File: config.mk
export PLATFORM = ihp-sg13g2
export DESIGN_NAME = mux_arbiter
export DESIGN_NICKNAME = d
export VERILOG_FILES = /design/src/rtl/mux_arbiter.sv
export SDC_FILE = /design/constraint.sdc
export NUM_CORES = 1
export LEC_CHECK = 0
export BUFFER_PORTS_ARGS = -buffer_cell sg13g2_buf_2
export CAP_MARGIN = 0
export CELL_PAD_IN_SITES_DETAIL_PLACEMENT = 1
export CELL_PAD_IN_SITES_GLOBAL_PLACEMENT = 2
export CORE_ASPECT_RATIO = 0.7
export CORE_UTILIZATION = 30
export DETAILED_ROUTE_END_ITERATION = 8
export PLACE_DENSITY_LB_ADDON = 0.1
export SLEW_MARGIN = 20
export SYNTH_ARGS = -nofsm -noshare
export SYNTH_HDL_FRONTEND = slang
export SYNTH_SLANG_ARGS = --single-unit
File: constraint.sdc
create_clock -name sysclk -period 1.5 [get_ports sysclk]
set_input_delay 0.3 -clock sysclk [delete_from_list [all_inputs] [get_ports sysclk]]
set_output_delay 0.3 -clock sysclk [all_outputs]
set_load 0.05 [all_outputs]
File: src/rtl/mux_arbiter.sv
// mux_arbiter: two-requester round-robin arbiter with bounded bursts.
// The winner's data is captured into a single output register stage.
// A valid/ready handshake is used on both requester sides and on the output side.
// Optional build macro MUX_ARB_STATS_EN adds saturating per-requester grant counters.
module mux_arbiter #(
   parameter int WIDTH     = 8,
   parameter int MAX_BURST = 4,
   parameter int CNT_W     = 16
) (
   input  logic             sysclk,
   input  logic             rst,
   input  logic             a_valid,
   input  logic [WIDTH-1:0] a_data,
   output logic             a_ready,
   input  logic             b_valid,
   input  logic [WIDTH-1:0] b_data,
   output logic             b_ready,
   output logic             out_valid,
   output logic [WIDTH-1:0] out_data,
   output logic             out_src,
   input  logic             out_ready
`ifdef MUX_ARB_STATS_EN
   ,
   output logic [CNT_W-1:0] a_grants,
   output logic [CNT_W-1:0] b_grants
`endif
);

   typedef enum logic [1:0] {IDLE, OWN_A, OWN_B} state_t;

   state_t           state_q;
   logic [7:0]       burst_cnt_q;
   logic [7:0]       burst_cnt_d;
   logic             last_owner_q;   // 0 = A, 1 = B
   logic             out_valid_q;
   logic [WIDTH-1:0] out_data_q;
   logic             out_src_q;

   logic             load;
   logic             win_a;
   logic             win_b;
   logic             at_max;
   logic             xfer_a;
   logic             xfer_b;

   // The output register can take a new beat when it is empty or being drained.
   assign load   = !out_valid_q | out_ready;
   assign at_max = (burst_cnt_q >= 8'(MAX_BURST));

   // Winner selection: the owner keeps the path until its burst is used up
   // while the other side waits. A lone requester keeps winning at saturation.
   always_comb begin
      win_a = 1'b0;
      win_b = 1'b0;
      case (state_q)
         OWN_A: begin
            if (a_valid && (!at_max || !b_valid)) win_a = 1'b1;
            else if (b_valid)                      win_b = 1'b1;
         end
         OWN_B: begin
            if (b_valid && (!at_max || !a_valid)) win_b = 1'b1;
            else if (a_valid)                      win_a = 1'b1;
         end
         default: begin
            if (a_valid && b_valid) begin
               if (last_owner_q) win_a = 1'b1;
               else              win_b = 1'b1;
            end else if (a_valid) begin
               win_a = 1'b1;
            end else if (b_valid) begin
               win_b = 1'b1;
            end
         end
      endcase
   end

   // Readies are forced low while reset is held.
   assign a_ready = load & win_a & !rst;
   assign b_ready = load & win_b & !rst;
   assign xfer_a  = a_valid & a_ready;
   assign xfer_b  = b_valid & b_ready;

   // Burst count for the next beat: continue and saturate for the same owner, else restart at 1.
   always_comb begin
      burst_cnt_d = 8'd1;
      if ((state_q == OWN_A && xfer_a) || (state_q == OWN_B && xfer_b)) begin
         burst_cnt_d = at_max ? burst_cnt_q : burst_cnt_q + 8'd1;
      end
   end

   // Arbitration state and the output register stage; a stall holds everything.
   always_ff @(posedge sysclk or posedge rst) begin
      if (rst) begin
         state_q      <= IDLE;
         burst_cnt_q  <= 8'd0;
         last_owner_q <= 1'b1;
         out_valid_q  <= 1'b0;
         out_data_q   <= '0;
         out_src_q    <= 1'b0;
      end else if (load) begin
         if (xfer_a) begin
            state_q      <= OWN_A;
            burst_cnt_q  <= burst_cnt_d;
            last_owner_q <= 1'b0;
            out_valid_q  <= 1'b1;
            out_data_q   <= a_data;
            out_src_q    <= 1'b0;
         end else if (xfer_b) begin
            state_q      <= OWN_B;
            burst_cnt_q  <= burst_cnt_d;
            last_owner_q <= 1'b1;
            out_valid_q  <= 1'b1;
            out_data_q   <= b_data;
            out_src_q    <= 1'b1;
         end else begin
            state_q      <= IDLE;
            burst_cnt_q  <= 8'd0;
            out_valid_q  <= 1'b0;
         end
      end
   end

   assign out_valid = out_valid_q;
   assign out_data  = out_data_q;
   assign out_src   = out_src_q;

`ifdef MUX_ARB_STATS_EN
   logic [CNT_W-1:0] a_grants_q;
   logic [CNT_W-1:0] b_grants_q;

   // Per-requester accepted-beat counters that saturate at all-ones.
   always_ff @(posedge sysclk or posedge rst) begin
      if (rst) begin
         a_grants_q <= '0;
         b_grants_q <= '0;
      end else begin
         if (xfer_a && (a_grants_q != '1)) a_grants_q <= a_grants_q + 1'b1;
         if (xfer_b && (b_grants_q != '1)) b_grants_q <= b_grants_q + 1'b1;
      end
   end

   assign a_grants = a_grants_q;
   assign b_grants = b_grants_q;
`endif

endmodule

Word level (Yosys, flattened, before mapping). Index checks and enable logic that the tools add are counted.

Input port bits: 21. Register bits: 21.

Bitwise logic cells: 7. Magnitude comparators: 1. Multiplexer cells: 25. Reductions and logical operators: 15. Eq/ne operators: 2. $add $sub $neg: 1.

Operator list (number): $mux W8 (6); $mux W1 (15); $add A8 B1 Y8 const B (1); $ge A8 B3 Y1 const B (1); $and A1 B1 Y1 (6); $logic_and A1 B1 Y1 (5); $logic_not A1 Y1 (5); $mux W2 (2); $pmux W1 S2 (2); $logic_or A1 B1 Y1 (3); $eq A2 B1 Y1 const B (1); $eq A2 B2 Y1 const B (1); $reduce_and A2 Y1 (1); $reduce_bool A2 Y1 (1); $or A1 B1 Y1 (1).

Depth between registers and ports, before layout. Gate-level depths: netlist of run 1.

Depth after elaboration: 14. Depth in mapped cells: 7. Depth with buffers taken out: 5.

Worst setup path after synthesis of run 1. OpenSTA, ideal clock, no wires.

Path kind: input to output. Start: in rst. End: out a_ready. Path slack: 0.002 ns. Stages: 4. Arrival time: 1.198 ns. Path through: inv_1 > nand3_1 > nor4_2 > buf_4.

Word-level cells in the longest chain between the ends: 2.

Ends and longest elaborated chain: start: declaration (RTL line 11) `input logic rst,`; $logic_not A1 Y1 (no source line); $and A1 B1 Y1 (RTL line 78) `assign a_ready = load & win_a & !rst;`; end: declaration (RTL line 14) `output logic a_ready,`.

Every way passes these cells.

Final worst setup path of run 1.
Start: reg burst_cnt_q[7]. End: out b_ready.

Word-level cells in the longest chain between the ends: 8. Elaborated cells on any way between the ends: 11. Classes of those cells: 1 x order compare; 3 x mux; 2 x bitwise; 5 x reduce/logical.

Ends and longest elaborated chain: start: declaration (RTL line 32) `logic [7:0] burst_cnt_q;`; start signal: assignment (RTL line 103) `burst_cnt_q <= burst_cnt_d;`; start signal: assignment (RTL line 110) `burst_cnt_q <= burst_cnt_d;`; $ge A8 B3 Y1 (*) (RTL line 48) `assign at_max = (burst_cnt_q >= 8'(MAX_BURST));`; $logic_not A1 Y1 (*) (RTL line 57, 61); $logic_or A1 B1 Y1, on equally long branches (RTL line 61, 57); $logic_and A1 B1 Y1, on equally long branches (RTL line 61, 57); $mux W1, on equally long branches (RTL line 61, 57); $pmux W1 S2 (*) (RTL line 55) `case (state_q)`; $and A1 B1 Y1 (*) (2 in a row) (RTL line 79) `assign b_ready = load & win_b & !rst;`; end: declaration (RTL line 17) `output logic b_ready,`.

Mark *: on every way between the ends. The rest lies on a longest branch, timed or not.

==> results of run 1 <==
==> worst max-delay path, delay by kind of cell (launching register included) <==
| family | cells | cell delay [ns] |
|---|---|---|
| AO/OA/AOI/OAI | 1 | 0.14 |
| buffers and inverters | 1 | 0.19 |
| flip-flops | 1 | 0.20 |
| AND/OR/NAND/NOR | 2 | 0.40 |
==> worst min-delay path by stage <==
stage | startpoint | endpoint | slack [ns] | cells past startpoint
6_report | out_data[6]$_DFFE_PP0P_ | out_data[6]$_DFFE_PP0P_ | 0.29 | 2
4_1_cts | a_data[7] | out_data[7]$_DFFE_PP0P_ | 0.29 | 3
5_1_grt | a_data[7] | out_data[7]$_DFFE_PP0P_ | 0.28 | 3
3_3_place_gp | out_data[4]$_DFFE_PP0P_ | out_data[4]$_DFFE_PP0P_ | 0.28 | 2
2_1_floorplan | burst_cnt_q[6]$_DFFE_PP0P_ | burst_cnt_q[6]$_DFFE_PP0P_ | 0.26 | 1
3_5_place_dp | burst_cnt_q[6]$_DFFE_PP0P_ | burst_cnt_q[6]$_DFFE_PP0P_ | 0.28 | 1
==> flip-flops by register name (all words and copies together) (netlist names) <==
| register | count |
|---|---|
| burst_cnt_q | 8 |
| last_owner_q | 1 |
| out_data | 8 |
| out_src | 1 |
| out_valid | 1 |
| state_q | 2 |
==> where the power goes <==
part | internal, mW | switching, mW
Sequential | 0.857 | 0.0324
Clock | 0.129 | 0.135
Combinational | 0.103 | 0.207
==> layer usage <==
metal | vias to the layer above | track usage, %
Metal1 | 506 | -
Metal5 | - | 0
Metal4 | 0 | 0
Metal2 | 406 | 10.8
Metal3 | 11 | 7.90
==> area by class of cell <==
| class | count | area (µm²) | share of cell area (%) |
|---|---|---|---|
| Clock inverter | 3 | 16.3 | 0.693 |
| Timing Repair Buffer | 44 | 381 | 16.2 |
| Sequential cell | 21 | 1030 | 43.7 |
| Multi-Input combinational cell | 81 | 824 | 35.0 |
| Clock buffer | 5 | 72.6 | 3.08 |
| Inverter | 6 | 32.7 | 1.39 |
==> cell families after synthesis <==
logic type	count (synthesis)	synth area share, %
AND/OR/NAND/NOR	57	29.1
AO/OA/AOI/OAI	23	12.7
flip-flops	21	53.2
buffers and inverters	10	4.31
XOR/XNOR	1	0.750
==> cells in the mapped netlist <==
master / number
or2_2: 1
o21ai_1: 6
and2_1: 6
buf_1: 1
nand2_1: 20
buf_4: 3
nand3b_1: 2
a22oi_1: 10
nor3_1: 3
or2_1: 2
nor4_2: 6
nor2_1: 7
or4_2: 1
a21o_1: 4
inv_1: 6
a21oi_1: 2
nor2b_1: 1
nand3_1: 4
xor2_1: 1
a221oi_1: 1
dfrbpq_1: 21
nand2b_1: 3
nor4_1: 1
==> timing repair <==
item	in CTS	in global routing
setup endpoints to repair	0	1
resized for setup	0	0
setup buffers	0	0
==> metrics by stage <==
step,utilization [%],instances,cell area (µm²)
global placement,36.9,152,2270
floorplan,-,112,1940
finish,38.4,160,2360
CTS,38.4,160,2360
detailed placement,36.9,152,2270
global route,38.4,160,2360
==> summary.txt, run 1 <==
STA
  – Pins over their fanout limit: 0
  – RSZ-0062 raised after global routing: no
  – Final setup TNS: 0 ns
  – Min cycle time layout: 1.41 ns
  – Clock Skews: 0.00572 ns
  – Hold Vio Cnt, Final: 0
  – Final setup fails: 0
  – Final period util: 94.2%
  – Max-slew headroom: 86.5%
  – Final hold slack: 0.287 ns
  – FMAX: 708 MHz
  – Slew @ Worst Pin: 0.339 ns
  – Max Slew Vio Count: 0
  – Worst setup margin: 0.0874 ns

Routing
  – Total wire length: 4250 µm
  – Wire length on Metal4: 38 µm
  – Wire length on Metal3: 2110 µm
  – Vias per cell: 5.77
  – Vias: 923
  – Antenna Violating Nets Remaining: 0
  – DRT iter0 DRCs: 48
  – Wl on Metal2: 2100 µm
  – Top Layer Used: Metal4
  – WL per Instance: 26.6 µm
  – DRC Markers: 0
  – Drt pass-1 iters: 4

Setup path
  – Critical path class: reg2out
  – CP Capture Type: output port
  – Worst setup path startpoint: burst_cnt_q[7]$_DFFE_PP0P_
  – FF-to-FF setup slack: 0.22 ns
  – CP max FO: 3
  – Crit path required time: 1.20 ns
  – Slowest CP cell: nor4_2
  – Slowest stage delay, CP: 0.24 ns
  – Crit-path cells: nor4_2, a21oi_1, nor4_2, buf_2
  – Worst EP arrival: 1.11 ns
  – Crit start category: flop
  – RR Endpoint: out_data[1]$_DFFE_PP0P_
  – Critical Path End: b_ready
  – RR Startpoint: burst_cnt_q[7]$_DFFE_PP0P_
  – R2R depth: 7
  – Most common cell on crit path: nor4_2

Status
  – Status: complete, no violations

Finish
  – Nets@finish: 180
  – Area delta synth->final: 21.6%
  – Most frequent cells in the layout: 34 x buf_2, 21 x dfrbpq_1, 20 x nand2_1
  – Share of layout cells above drive strength 1: 29.4%
  – Diode count: 0
  – Fillers: 434
  – Most common cell after layout, fill and taps aside: buf_2

Global route
  – Vias in the first global route: 1063
  – GR Overflow Total: 0
  – Initial antenna violation count: 0
  – GRT Resource Usage Total: 4.59%
  – Global-route wire length before repair: 6740 µm
  – Largest net degree at the start of global routing: 9

Clock network
  – Clock Sinks: 21
  – Total CTS buffers: 5
  – Clock transition at path regs: 0.04 ns
  – Number of buffers on the longest clock path: 2
  – Post-cts hold buffer count: 0
  – Clock Latency Late Sink: 0.19 ns
  – TritonCTS clock tree: done
  – H-tree Lvls: 2
  – Clock root buffer: buf_4

Die
  – Die width: 131 µm
  – Placeable Area: 6140 µm²
  – Die ar.: 13400 µm²
  – FP Rows: 17
  – Tap Count: 0
  – Die height: 102 µm
  – Initial core utilization: 31.5%
  – IO Pins: 33

Synthesis
  – Mapped Avg Cell Area: 17.3 µm²
  – Post-synthesis cell area: 1940 µm²
  – Syn_nets: 133
  – Gate Count Post-Synth: 112
  – Yosys reg bits: 21
  – Post-synth top area share: 53.2%
  – Warnings, synthesis: 1
  – Seq/Total Area, Yosys: 53.2%
  – Top cell type by total area after synthesis: dfrbpq_1
  – Top cells by area, synth: dfrbpq_1 53%, nand2_1 7.5%, nor4_2 6.7%, a22oi_1 5.6%, and2_1 2.8%
  – Unique cell type count in the Yosys netlist: 23

Place
  – Port Buf Inserts: 32
  – GPL Wtd Cong: 0.520
  – Hpwl dp: 3470 µm
  – Pre-CTS setup slack: 0.166 ns

Power and ir drop
  – Total power: 1.46 mW
  – Static leakage: 235 nW
  – Peak supply drop: 2.63 mV
  – Power per Cell Area: 621 nW/µm²

Hold path
  – Worst Hold Class: reg2reg

Job
  – # Max-Cap Violations: 0
Power figures use the tool's default switching activity.
==> inputs of run 2 (changes only) <==
--- a/config.mk
+++ b/config.mk
@@ -5,12 +5,13 @@
 export SDC_FILE = /design/constraint.sdc
 export NUM_CORES = 1
 export LEC_CHECK = 0
+export ABC_AREA = 1
 export BUFFER_PORTS_ARGS = -buffer_cell sg13g2_buf_2
 export CAP_MARGIN = 0
 export CELL_PAD_IN_SITES_DETAIL_PLACEMENT = 1
 export CELL_PAD_IN_SITES_GLOBAL_PLACEMENT = 2
 export CORE_ASPECT_RATIO = 0.7
-export CORE_UTILIZATION = 30
+export CORE_UTILIZATION = 29
 export DETAILED_ROUTE_END_ITERATION = 8
 export PLACE_DENSITY_LB_ADDON = 0.1
 export SLEW_MARGIN = 20
==> summary.txt, run 2 <==
Power and ir drop
  – Power per Cell Area: 887 nW/µm² (was 621 nW/µm²)
  – Static leakage: 229 nW (was 235 nW)
  – Peak supply drop: 6.54 mV (was 2.63 mV)

Routing
  – WL per Instance: 23.1 µm (was 26.6 µm)
  – DRC Markers: 0 (unchanged)
  – Vias: 848 (was 923)
  – Total wire length: 3800 µm (was 4250 µm)
  – Antenna Violating Nets Remaining: 0 (unchanged)
  – DRT iter0 DRCs: 38 (was 48)
  – Drt pass-1 iters: 4 (unchanged)
  – Vias per cell: 5.17 (was 5.77)

Place
  – GPL Wtd Cong: 0.505 (was 0.520)
  – Cells after DPL: 152 (unchanged)
  – Port Buf Inserts: 32 (unchanged)
  – Hpwl dp: 3120 µm (was 3470 µm)
  – Placed cell area: 2130 µm² (was 2270 µm²)

Hold path
  – Worst Hold Class: reg2reg (unchanged)
  – Hold Crit Endpoint: burst_cnt_q[6]$_DFFE_PP0P_ (was out_data[6]$_DFFE_PP0P_)
  – Hold path start: burst_cnt_q[6]$_DFFE_PP0P_ (was out_data[6]$_DFFE_PP0P_)
  – Worst hold stages: 1 (was 2)

STA
  – Hold Vio Cnt, Final: 0 (unchanged)
  – Final period util: 92.6% (was 94.2%)
  – RSZ-0062 raised after global routing: no (unchanged)
  – Max-slew headroom: 91.2% (was 86.5%)
  – Max Slew Vio Count: 0 (unchanged)
  – Final setup fails: 0 (unchanged)
  – Final hold slack: 0.278 ns (was 0.287 ns)
  – Final setup TNS: 0 ns (unchanged)
  – Pins over their fanout limit: 0 (unchanged)
  – FMAX: 720 MHz (was 708 MHz)
  – Min cycle time layout: 1.39 ns (was 1.41 ns)
  – Clock Skews: 0.00514 ns (was 0.00572 ns)
  – Slew @ Worst Pin: 0.220 ns (was 0.339 ns)

Die
  – Die ar.: 13100 µm² (was 13400 µm²)
  – Placeable Area: 6010 µm² (was 6140 µm²)
  – Die width: 129 µm (was 131 µm)
  – FP Rows: 17 (unchanged)
  – Tap Count: 0 (unchanged)
  – IO Pins: 33 (unchanged)
  – Die height: 101 µm (was 102 µm)
  – Initial core utilization: 30.0% (was 31.5%)

Finish
  – Nets@finish: 184 (was 180)
  – Final Non-Filler Cells: 164 (was 160)
  – Most frequent cells in the layout: 35 x nand2_1, 31 x buf_2, 20 x dfrbpq_1 (was 34 x buf_2, 21 x dfrbpq_1, 20 x nand2_1)
  – Finished Cell Area: 2270 µm² (was 2360 µm²)
  – Most common cell after layout, fill and taps aside: nand2_1 (was buf_2)
  – Area delta synth->final: 25.7% (was 21.6%)
  – Share of layout cells above drive strength 1: 31.1% (was 29.4%)
  – Diode count: 0 (unchanged)

Synthesis
  – Unique cell type count in the Yosys netlist: 18 (was 23)
  – Mapped Avg Cell Area: 15.7 µm² (was 17.3 µm²)
  – Gate Count Post-Synth: 115 (was 112)
  – Main combinational cell family by area after synthesis: simple AND/OR/NAND/NOR gates (unchanged)
  – Yosys reg bits: 21 (unchanged)
  – Top cells by area, synth: dfrbpq_1 57%, nand2_1 14%, nand3_1 5.5%, nor2_1 4.4%, nand2_2 4.2% (was dfrbpq_1 53%, nand2_1 7.5%, nor4_2 6.7%, a22oi_1 5.6%, and2_1 2.8%)
  – Simple-Gate Fraction of Synth Area: 33.9% (was 29.1%)
  – Mux cell area share after synthesis: 0% (unchanged)
  – Post-synth top area share: 57.0% (was 53.2%)
  – Top post-synthesis cells by count: 35 x nand2_1, 21 x dfrbpq_1, 11 x nand3_1, 11 x nor2_1, 8 x nor2b_1 (was 21 x dfrbpq_1, 20 x nand2_1, 10 x a22oi_1, 7 x nor2_1)
  – XOR/XNOR share of the synthesized area: 1.61% (was 0.750%)
  – Syn_nets: 136 (was 133)
  – Warnings, synthesis: 1 (unchanged)
  – Complex-gate fraction of the synthesized area: 3.22% (was 12.7%)
  – Commonest register cell after synthesis: dfrbpq_1 (unchanged)
  – Top cell type by total area after synthesis: dfrbpq_1 (unchanged)
  – Post-synthesis cell area: 1810 µm² (was 1940 µm²)
  – Cell with the most instances after synthesis: nand2_1 (was dfrbpq_1)
  – Seq/Total Area, Yosys: 57.0% (was 53.2%)

Clock network
  – Clock root buffer: buf_4 (unchanged)
  – Clock transition at path regs: 0.05 ns (was 0.04 ns)
  – Clock Latency Late Sink: 0.19 ns (about the same)
  – H-tree Lvls: 2 (unchanged)
  – TritonCTS clock tree: done (unchanged)
  – Number of buffers on the longest clock path: 2 (unchanged)
  – Total CTS buffers: 5 (unchanged)
  – Clock Sinks: 21 (unchanged)
  – Post-cts hold buffer count: 0 (unchanged)

Job
  – # Max-Cap Violations: 0 (unchanged)

Global route
  – Largest net degree at the start of global routing: 9 (unchanged)
  – GR Overflow Total: 0 (unchanged)
  – Vias in the first global route: 984 (was 1063)
  – GRT Resource Usage Total: 4.32% (was 4.59%)
  – Global-route wire length before repair: 6170 µm (was 6740 µm)
  – Initial antenna violation count: 0 (unchanged)

Setup path
  – Crit path required time: 1.20 ns (about the same)
  – Worst EP arrival: 1.09 ns (was 1.11 ns)
  – Critical path class: reg2out (unchanged)
  – FF-to-FF setup slack: 0.25 ns (was 0.22 ns)
  – Crit start category: flop (unchanged)
  – CP Capture Type: output port (unchanged)
  – RR Startpoint: burst_cnt_q[7]$_DFFE_PP0P_ (unchanged)
  – R2R depth: 13 (was 7)
  – CP max FO: 4 (was 3)
  – RR Endpoint: out_data[3]$_DFFE_PP0P_ (was out_data[1]$_DFFE_PP0P_)

Status
  – Status: complete, no violations (unchanged)
==> run 2: critical path, cell delays in order (launching register included) <==
cell	delay [ns]
dfrbpq_1	0.20
inv_1	0.07
nor2_1	0.10
nor2_1	0.07
a21oi_1	0.07
nand2_1	0.08
nand2_2	0.05
nand2_2	0.08
inv_2	0.07
buf_4	0.13
==> run 2: layout make-up <==
| cell class | instances | area [µm²] |
|---|---|---|
| Fill cell | 450 | 3740 |
| Sequential cell | 21 | 1030 |
| Multi-Input combinational cell | 83 | 702 |
| Timing Repair Buffer | 42 | 385 |
| Clock buffer | 5 | 72.6 |
| Inverter | 10 | 63.5 |
| Clock inverter | 3 | 16.3 |
==> run 2: cells by family after synthesis <==
logic type | count (synthesis)
AOI/OAI and AO/OA | 6
xor gates and xnor gates | 2
buffers and inverters | 11
DFF | 21
and+or+nand+nor | 75
==> run 2: how the worst max path moves through the flow <==
| stage | slack [ns] | from | end |
|---|---|---|---|
| 2_1_floorplan | 0.33 | out_valid$_DFFE_PP0P_ | b_ready |
| 3_3_place_gp | 0.21 | a_valid | a_ready |
| 6_report | 0.11 | state_q[0]$_DFFE_PP0P_ | b_ready |
| 3_5_place_dp | 0.17 | a_valid | a_ready |
| 4_1_cts | 0.003 | state_q[1]$_DFFE_PP0P_ | a_ready |
| 5_1_grt | 0.005 | state_q[1]$_DFFE_PP0P_ | b_ready |
==> run 2: metal layers <==
layer | track usage [%] | vias up | routed length [µm]
Metal1 | - | 472 | -
Metal2 | 9.92 | 370 | 2080
Metal3 | 7.53 | 6 | 1680
Metal4 | 0 | 0 | 33
Metal5 | 0 | - | 0
==> run 2: where the power goes <==
| group | total, mW | internal [mW] | switching (mW) |
|---|---|---|---|
| Combinational | 0.691 | 0.222 | 0.469 |
| Sequential | 1.06 | 1.01 | 0.0577 |
| Clock | 0.258 | 0.129 | 0.129 |
| Total | 2.01 | 1.36 | 0.656 |
==> run 2: repair_timing <==
item | in CTS | in global routing
setup buffers | 0 | 4
endpoints found under the setup margin | 0 | 2
gates resized for setup | 0 | 5
==> run 2: metrics by stage <==
step	utilization (%)	setup WS [ns]	power (mW)
finish	37.7	0.111	2.01
global route	37.7	0.00503	2.14
CTS	36.8	0.00283	2.02
detailed placement	35.4	0.169	1.76
global placement	35.4	0.211	1.74
floorplan	-	0.334	1.54
